### config.mk
export PLATFORM = ihp-sg13g2
export DESIGN_NAME = join_16b_assembler
export DESIGN_NICKNAME = d
export VERILOG_FILES = /design/src/rtl/join_16b_assembler.sv
export SDC_FILE = /design/constraint.sdc
export NUM_CORES = 1
export LEC_CHECK = 0
export ABC_CLOCK_PERIOD_IN_PS = 1400
export BUFFER_PORTS_ARGS = -buffer_cell sg13g2_buf_2
export CAP_MARGIN = 20
export CORE_UTILIZATION = 53
export DETAILED_ROUTE_END_ITERATION = 10
export PLACE_DENSITY_LB_ADDON = 0.2
export SETUP_SLACK_MARGIN = 0.15
export SLEW_MARGIN = 30
export SYNTH_ARGS = -nofsm -noshare
export SYNTH_HDL_FRONTEND = slang
export SYNTH_SLANG_ARGS = --single-unit
### constraint.sdc
create_clock -name clk -period 1.4 [get_ports clk]
set_clock_uncertainty 0.15 [all_clocks]
set_input_delay 0.07 -clock clk [delete_from_list [all_inputs] [get_ports clk]]
set_output_delay 0.07 -clock clk [all_outputs]
set_load 0.01 [all_outputs]
### src/rtl/join_16b_assembler.sv
// rtl/join_16b_assembler.sv - byte-to-word assembler with one-word output buffer
// Pairs consecutive bytes into 16-bit words; byte order selected by HIGH_FIRST.
module join_16b_assembler #(
  parameter bit HIGH_FIRST = 1'b0
) (
  input  logic        clk,
  input  logic        rst,
  input  logic        clr,
  input  logic [7:0]  byte_in,
  input  logic        byte_valid,
  output logic        byte_ready,
  output logic [15:0] word_out,
  output logic        word_valid,
  input  logic        word_ready,
  output logic        partial,
  output logic [7:0]  word_count
);

  typedef enum logic {
    PH_FIRST  = 1'b0,
    PH_SECOND = 1'b1
  } phase_t;

  phase_t      phase;
  phase_t      phase_next;
  logic [7:0]  hold;
  logic        byte_fire;
  logic        load_word;
  logic        drain;
  logic [15:0] word_next;

  always_ff @(posedge clk) begin
    if (rst) begin
      phase <= PH_FIRST;
    end else begin
      phase <= phase_next;
    end
  end

  // A second byte may only land when the output slot is empty or draining now.
  always_comb begin
    byte_ready = 1'b0;
    byte_fire  = 1'b0;
    load_word  = 1'b0;
    phase_next = phase;
    byte_ready = !rst && !clr &&
                 !((phase == PH_SECOND) && word_valid && !word_ready);
    byte_fire  = byte_valid && byte_ready;
    load_word  = byte_fire && (phase == PH_SECOND);
    if (clr) begin
      phase_next = PH_FIRST;
    end else if (byte_fire) begin
      phase_next = (phase == PH_FIRST) ? PH_SECOND : PH_FIRST;
    end
  end

  assign drain     = word_valid && word_ready;
  assign word_next = HIGH_FIRST ? {hold, byte_in} : {byte_in, hold};
  assign partial   = (phase == PH_SECOND);

  always_ff @(posedge clk) begin
    if (rst) begin
      hold       <= 8'h00;
      word_out   <= 16'h0000;
      word_valid <= 1'b0;
      word_count <= 8'h00;
    end else begin
      if (byte_fire && (phase == PH_FIRST)) begin
        hold <= byte_in;
      end
      // A fresh word replaces a draining one without a bubble.
      if (load_word) begin
        word_out   <= word_next;
        word_valid <= 1'b1;
      end else if (drain) begin
        word_valid <= 1'b0;
      end
      if (drain) begin
        word_count <= word_count + 8'd1;
      end
    end
  end

endmodule

==> out/qor.csv, run 1 <==
stage;metric;value;unit
status;status;completed;
synth;synthFlopType;dfrbpq_1;
drt;drc;0;
drt;drtPass1Iterations;4;
power;power_frac_comb;4.9;%
place;globalplace.congestion;0.511;
worst_setup_path;required;1340;ps
timing;fin_crit;1210;ps
layout;layout-drive-gt1-share;28.9;%
drt;num_vias;1231;
clock_tree;clock_path_buffers;2;
worst_setup_path;cp.arrival;1150;ps
worst_setup_path;slowest_delay;400;ps
worst_setup_path;worstSetupPathType;in -> reg;
synth;syn_area_per_cell;19.8;um2
grt;grt_usage;6.06;%
drt;wl_metal2;2880;um
power;switching_share;14.6;%
synth;synth_cell_types;25;
drt;detail-route-antenna-nets;0;
worst_setup_path;path_delay_family;buffers and inverters;
run;maxCapViolCount;0;
worst_setup_path;cp-end-kind;register;
timing;hold_viol_final;0;
drt;drt_wl_total;5030;um
timing;finalSetupViolCount;0;
timing;fanout_violations;0;
drt;drtIter0Drc;31;
min_path;hp-class;in -> reg;
power;switching_power;277;uW
timing;rsz0062_at_grt;false;
floorplanning;rows;19;
clock_tree;cts_tree;done;
place;dpl.hpwl;3770;um
drt;routed_via_density;4.94;
drt;dr_wl_metal4;70;um
worst_setup_path;startpoint_type;primary input;
synth;ys_ff_latch;34;
timing;period_share;86.8;%
synth;synth.most_common_cell;dfrbpq_1;
worst_setup_path;worst_path_most_repeated_cell;dlygate4sd3_1;
grt;grt_pass1_wl;8090;um
floorplanning;die_w;109;um
floorplanning;fp.dieH;109;um
power;p_leak;114;nW
power;p_per_area;499;mW/mm2
floorplanning;die_area;0.0119;mm2
floorplanning;start_util;55.2;%
drt;wl_per_cell;20.2;um
layout;syn_to_final_growth;30.8;%
clock_tree;clockRootBuffer;buf_4;
grt;grt_max_degree;9;
power;ir_drop;4.20;mV
grt;overflow;0;
power;seq_power_share;70.0;%
clock_tree;clk_latency;210;ps
floorplanning;core;0.00527;mm2
drt;metal3_length;2080;um
grt;antenna_found_initial;0;
clock_tree;cts_sinks;34;
synth;syn_inst;147;
layout;diodes;0;
clock_tree;cts_max_level;3;
worst_setup_path;critPathSlowestCell;dlygate4sd3_1;
floorplanning;ios;40;
power;clkPwrFrac;25.1;%
synth;synth_area_leaders;dfrbpq_1 57%, nand2_1 6.2%, a21oi_2 5.0%;
worst_setup_path;crit_buf_inv;3;
layout;nNetsFinal;258;
synth;synth_top_area_cell;dfrbpq_1;
timing;totalNegativeSetupSlack;0;ps
timing;slew-limit-headroom;90.7;%
timing;max_freq;823;MHz
timing;worst_pin_slew;234;ps
power;internal-power;1.62;mW
timing;timing.final.max_slew_violations;0;
clock_tree;cts_inserted_buffers;9;
worst_setup_path;cp_max_fo;5;
worst_setup_path;crit_path_cell_trace;buf_2 -> nor2_2 -> dlygate4sd3_1 -> o21ai_1 -> dlygate4sd3_1 -> nor2b_1;
synth;yosysSeqAreaShare;57.2;%
synth;synth_top_area_share;57.2;%
clock_tree;clk_pin_slew;40;ps
place;port_buffers;39;
synth;synthTopCellsByCount;34 x dfrbpq_1, 25 x nand2_1, 10 x a21oi_2, 10 x nand2_2;
synth;mappedNetlistArea;0.00291;mm2
synth;ys_warn_count;1;
grt;grt_pass1_vias;1318;
timing;holdWs;21.7;ps
floorplanning;tapCellCount;0;
[cell families (layout without fill, tap and decap cells)]
family | count (synthesis) | in the layout | synth area share (%)
xor gates and xnor gates | 8 | 8 | 3.99
AOI/OAI and AO/OA | 18 | 18 | 7.48
muxes | 8 | 8 | 4.98
other | 1 | 34 | 0.249
buffers and inverters | 10 | 79 | 5.61
DFF | 34 | 34 | 57.2
and+or+nand+nor | 68 | 68 | 20.5
[power groups by stage]
stage | logic (mW) | clock network [mW] | registers [mW]
2_1_floorplan | 0.0477 | 0 | 1.35
3_3_place_gp | 0.0689 | 0 | 1.35
3_5_place_dp | 0.0701 | 0 | 1.35
4_1_cts | 0.0907 | 0.487 | 1.33
5_1_grt | 0.102 | 0.530 | 1.33
6_report | 0.0927 | 0.477 | 1.33
[area by class of cell]
cell class,count,area (um2)
flip-flops and latches,34,1670
fillers,243,1470
multi-input cells,102,1080
repair buffers,63,651
tie cells,34,247
clock buffers,9,131
clock inverters,6,32.7
inverters,1,5.44
[path summary, 6_finish.rpt]
kind | cells past startpoint | slack, ps | from | end
hold / removal | 3 | 20 | rst | word_out[7]$_SDFFE_PP0P_
setup reg to reg | 3 | 240 | word_valid$_SDFFE_PP0P_ | word_valid$_SDFFE_PP0P_
setup / recovery | 6 | 190 | rst | partial$_SDFFE_PP0P_
hold reg to reg | 2 | 150 | word_out[2]$_SDFFE_PP0P_ | word_out[2]$_SDFFE_PP0P_
[per-layer routing]
layer | up-vias | global-route usage (%) | part of all wire (%)
Metal5 | - | 0 | 0
Metal4 | 0 | 0 | 1.4
Metal3 | 13 | 8.67 | 41
Metal2 | 545 | 16.6 | 57
Metal1 | 673 | - | -
[metrics by stage]
stage / cell area [um2] / util, % / setup slack [ps] / cells / total power [mW]
2_1_floorplan: 3150 / - / 360 / 180 / 1.39
6_report: 3810 / 72.2 / 185 / 249 / 1.90
3_3_place_gp: 3430 / 65.0 / 273 / 221 / 1.41
3_5_place_dp: 3430 / 65.0 / 221 / 221 / 1.42
5_1_grt: 3810 / 72.2 / 164 / 249 / 1.96
4_1_cts: 3800 / 72.1 / 208 / 249 / 1.91
[repair_timing]
item | 4_1_cts | 5_1_grt
hold buffers | 13 | 0
resized for setup | 0 | 3
setup buffers | 0 | 0
hold endpoints to repair | 19 | 0
setup endpoints to repair | 0 | 6
[placed cells by master (no fill, tap or decap), drive strengths merged]
cell and count:
buf 59, nand2 35, dfrbpq 34, tiehi 34
a21oi 17, dlygate4sd3 13, nor2 10, nor2b 9
mux2 8, inv 7, nand3 4, xnor2 4
xor2 4, nand3b 2, and4 2, nand4 2
nor3 2, and2 1, nand2b 1, o21ai 1
[sequential cells by signal, indices dropped and copies added (netlist names)]
| register | count |
|---|---|
| word_out | 16 |
| hold | 8 |
| word_count | 8 |
| partial | 1 |
| word_valid | 1 |
[worst min-delay path, delay by kind of cell]
| kind | cells | cell delay [ps] |
|---|---|---|
| compound gates | 1 | 50 |
| buf+inv | 2 | 220 |
Power figures use the tool's default switching activity.
==> run 2: changes to the inputs <==
--- a/config.mk
+++ b/config.mk
@@ -5,10 +5,10 @@
 export SDC_FILE = /design/constraint.sdc
 export NUM_CORES = 1
 export LEC_CHECK = 0
-export ABC_CLOCK_PERIOD_IN_PS = 1400
+export ABC_CLOCK_PERIOD_IN_PS = 1600
 export BUFFER_PORTS_ARGS = -buffer_cell sg13g2_buf_2
 export CAP_MARGIN = 20
-export CORE_UTILIZATION = 53
+export CORE_UTILIZATION = 45
 export DETAILED_ROUTE_END_ITERATION = 10
 export PLACE_DENSITY_LB_ADDON = 0.2
 export SETUP_SLACK_MARGIN = 0.15
==> constraint.sdc (replaced) <==
create_clock -name clk -period 1.6 [get_ports clk]
set_clock_uncertainty 0.15 [all_clocks]
set_input_delay 0.08 -clock clk [delete_from_list [all_inputs] [get_ports clk]]
set_output_delay 0.08 -clock clk [all_outputs]
set_load 0.01 [all_outputs]
==> run 2 against run 1 <==
- clock power decreased by 12%
- worst setup slack better by 46 ps
- die area up 12%
- combinational power decreased by 13%
- critical endpoint is now word_valid$_SDFFE_PP0P_
==> out/qor.csv, run 2 (synthesis results as in run 1) <==
stage;metric;value;unit;change
status;status;completed;;
layout;nNetsFinal;257;;-0.39%
worst_setup_path;cp_max_fo;6;;+1
worst_setup_path;cp-end-kind;register;;
drt;detail-route-antenna-nets;0;;unchanged
place;port_buffers;39;;unchanged
drt;routed_via_density;4.82;;-2.5%
layout;stdcell_area;0.00380;mm2;-0.33%
layout;fillers;301;;+24%
worst_setup_path;required;1550;ps;+210 ps
floorplanning;ios;40;;unchanged
layout;diodes;0;;unchanged
timing;totalNegativeSetupSlack;0;ps;unchanged
place;dpl.hpwl;3860;um;+2.6%
drt;drtPass1Iterations;4;;unchanged
clock_tree;clk_latency;220;ps;about the same
timing;slew-limit-headroom;90.5;%;-0.16 points
layout;largest_register_ffs;16;;unchanged
worst_setup_path;r2r-end;word_valid$_SDFFE_PP0P_;;
floorplanning;tapCellCount;0;;unchanged
clock_tree;clock_path_buffers;2;;unchanged
layout;reg_top3;word_out x16, hold x8, word_count x8;;
timing;fin_crit;1370;ps;
clock_tree;cts_resized;0;;unchanged
power;p_per_area;439;mW/mm2;-12%
timing;finalSetupViolCount;0;;unchanged
worst_setup_path;reg2reg_slack;320;ps;+80 ps
clock_tree;cts_max_level;3;;unchanged
timing;max_freq;731;MHz;
power;ir_drop;3.00;mV;-29%
grt;grt_pass1_vias;1254;;-4.9%
drt;drt_wl_total;4970;um;-1.2%
floorplanning;die_w;115;um;+5.8%
power;p_leak;164;nW;+44%
floorplanning;start_util;48.1;%;-7.2 points
worst_setup_path;critPathLaunch;word_ready;;
drt;drc;0;;unchanged
min_path;hp-class;in -> reg;;
power;power;1.67;mW;-12%
place;globalplace.congestion;0.507;;-0.88%
worst_setup_path;rr_worst_depth;4;;+1
worst_setup_path;worstSetupPathType;in -> reg;;
layout;final_cell_mix;39 x buf_2, 34 x dfrbpq_1, 34 x tiehi, 25 x nand2_1, 13 x dlygate4sd3_1;;
layout;layout-drive-gt1-share;27.8;%;-1.1 points
worst_setup_path;r2r-start;word_valid$_SDFFE_PP0P_;;
clock_tree;clk_pin_slew;40;ps;about the same
floorplanning;die_area;0.0133;mm2;+12%
run;maxCapViolCount;0;;unchanged
grt;grt_usage;5.44;%;-0.62 points
grt;grt_pass1_wl;7950;um;-1.7%
layout;syn_to_final_growth;30.3;%;
min_path;min_to;hold[4]$_SDFFE_PP0P_;;
worst_setup_path;cp.arrival;1310;ps;+160 ps
worst_setup_path;startpoint_type;primary input;;
grt;antenna_found_initial;0;;unchanged
timing;fanout_violations;0;;unchanged
drt;wl_per_cell;20.0;um;-0.82%
clock_tree;clockRootBuffer;buf_4;;
timing;timing.final.max_slew_violations;0;;unchanged
min_path;hold_start;rst;;
clock_tree;cts_inserted_buffers;9;;unchanged
drt;num_vias;1196;;-2.8%
layout;top_register;word_out;;
grt;overflow;0;;unchanged
floorplanning;fp.dieH;115;um;+5.8%
clock_tree;cts_sinks;34;;unchanged
timing;worst_pin_slew;238;ps;+3.94 ps
timing;hold_viol_final;0;;unchanged
timing;period_share;85.5;%;
min_path;min_path_cells;3;;unchanged
clock_tree;cts_tree;done;;
drt;drtIter0Drc;63;;+100%
grt;grt_max_degree;9;;unchanged
place;placedInstanceArea;0.00342;mm2;-0.21%
floorplanning;rows;20;;+1
floorplanning;core;0.00606;mm2;+15%
layout;mostFrequentLayoutCell;buf_2;;
timing;rsz0062_at_grt;false;;
-- run 2: cell types whose count changed in the layout (fill, tap and decap cells not counted), sizes merged --
cell	delta
buf	-1
-- run 2: through the flow --
step	setup slack [ps]	std cells	hold slack, ps	util (%)
2_1_floorplan	560	180	29.2	-
3_3_place_gp	470	220	111	56.4
3_5_place_dp	437	220	109	56.4
4_1_cts	252	248	5.58	62.6
5_1_grt	170	248	18.5	62.6
6_report	231	248	5.36	62.6
-- run 2: critical path: stages --
cell           delay, ps
dlygate4sd3_1        350
buf_2                100
nand2b_1             110
nand4_1              170
dlygate4sd3_1        440
a21oi_1               70
-- run 2: how the worst max path moves through the flow --
stage / to / slack (ps) / depth (start not counted)
final: word_valid$_SDFFE_PP0P_ / 230 / 6
after global routing: word_valid$_SDFFE_PP0P_ / 170 / 6
after CTS: word_valid$_SDFFE_PP0P_ / 250 / 6
after detailed placement: word_out[0]$_SDFFE_PP0P_ / 440 / 5
after global placement: word_out[0]$_SDFFE_PP0P_ / 470 / 5
after floorplan: word_out[10]$_SDFFE_PP0P_ / 560 / 6
-- run 2: final cells by class --
cell class / count / area [um2] / share of cell area [%]
Tie cell: 34 / 247 / 6.50
Clock buffer: 9 / 131 / 3.44
Inverter: 1 / 5.44 / 0.143
Timing Repair Buffer: 62 / 639 / 16.8
Sequential cell: 34 / 1670 / 43.9
Clock inverter: 6 / 32.7 / 0.860
Multi-Input combinational cell: 102 / 1080 / 28.3
-- run 2: metal layers --
metal	global-route usage, %	wire [um]	vias to the layer above	share of wire, %
Metal2	13.7	2730	516	55
Metal1	-	-	676	-
Metal4	0	17	0	0.34
Metal5	0	0	-	0
Metal3	8.72	2220	4	45
-- run 2: power breakdown --
group | total, mW | switching, mW | internal (mW)
logic | 0.0806 | 0.0379 | 0.0426
clock network | 0.421 | 0.204 | 0.217
registers | 1.16 | 0.00419 | 1.16
total | 1.67 | 0.246 | 1.42
-- run 2: repair_timing --
action | 4_1_cts | 5_1_grt
hold buffers | 13 | 0
setup buffers | 0 | 0
endpoints found under the hold margin | 20 | 0
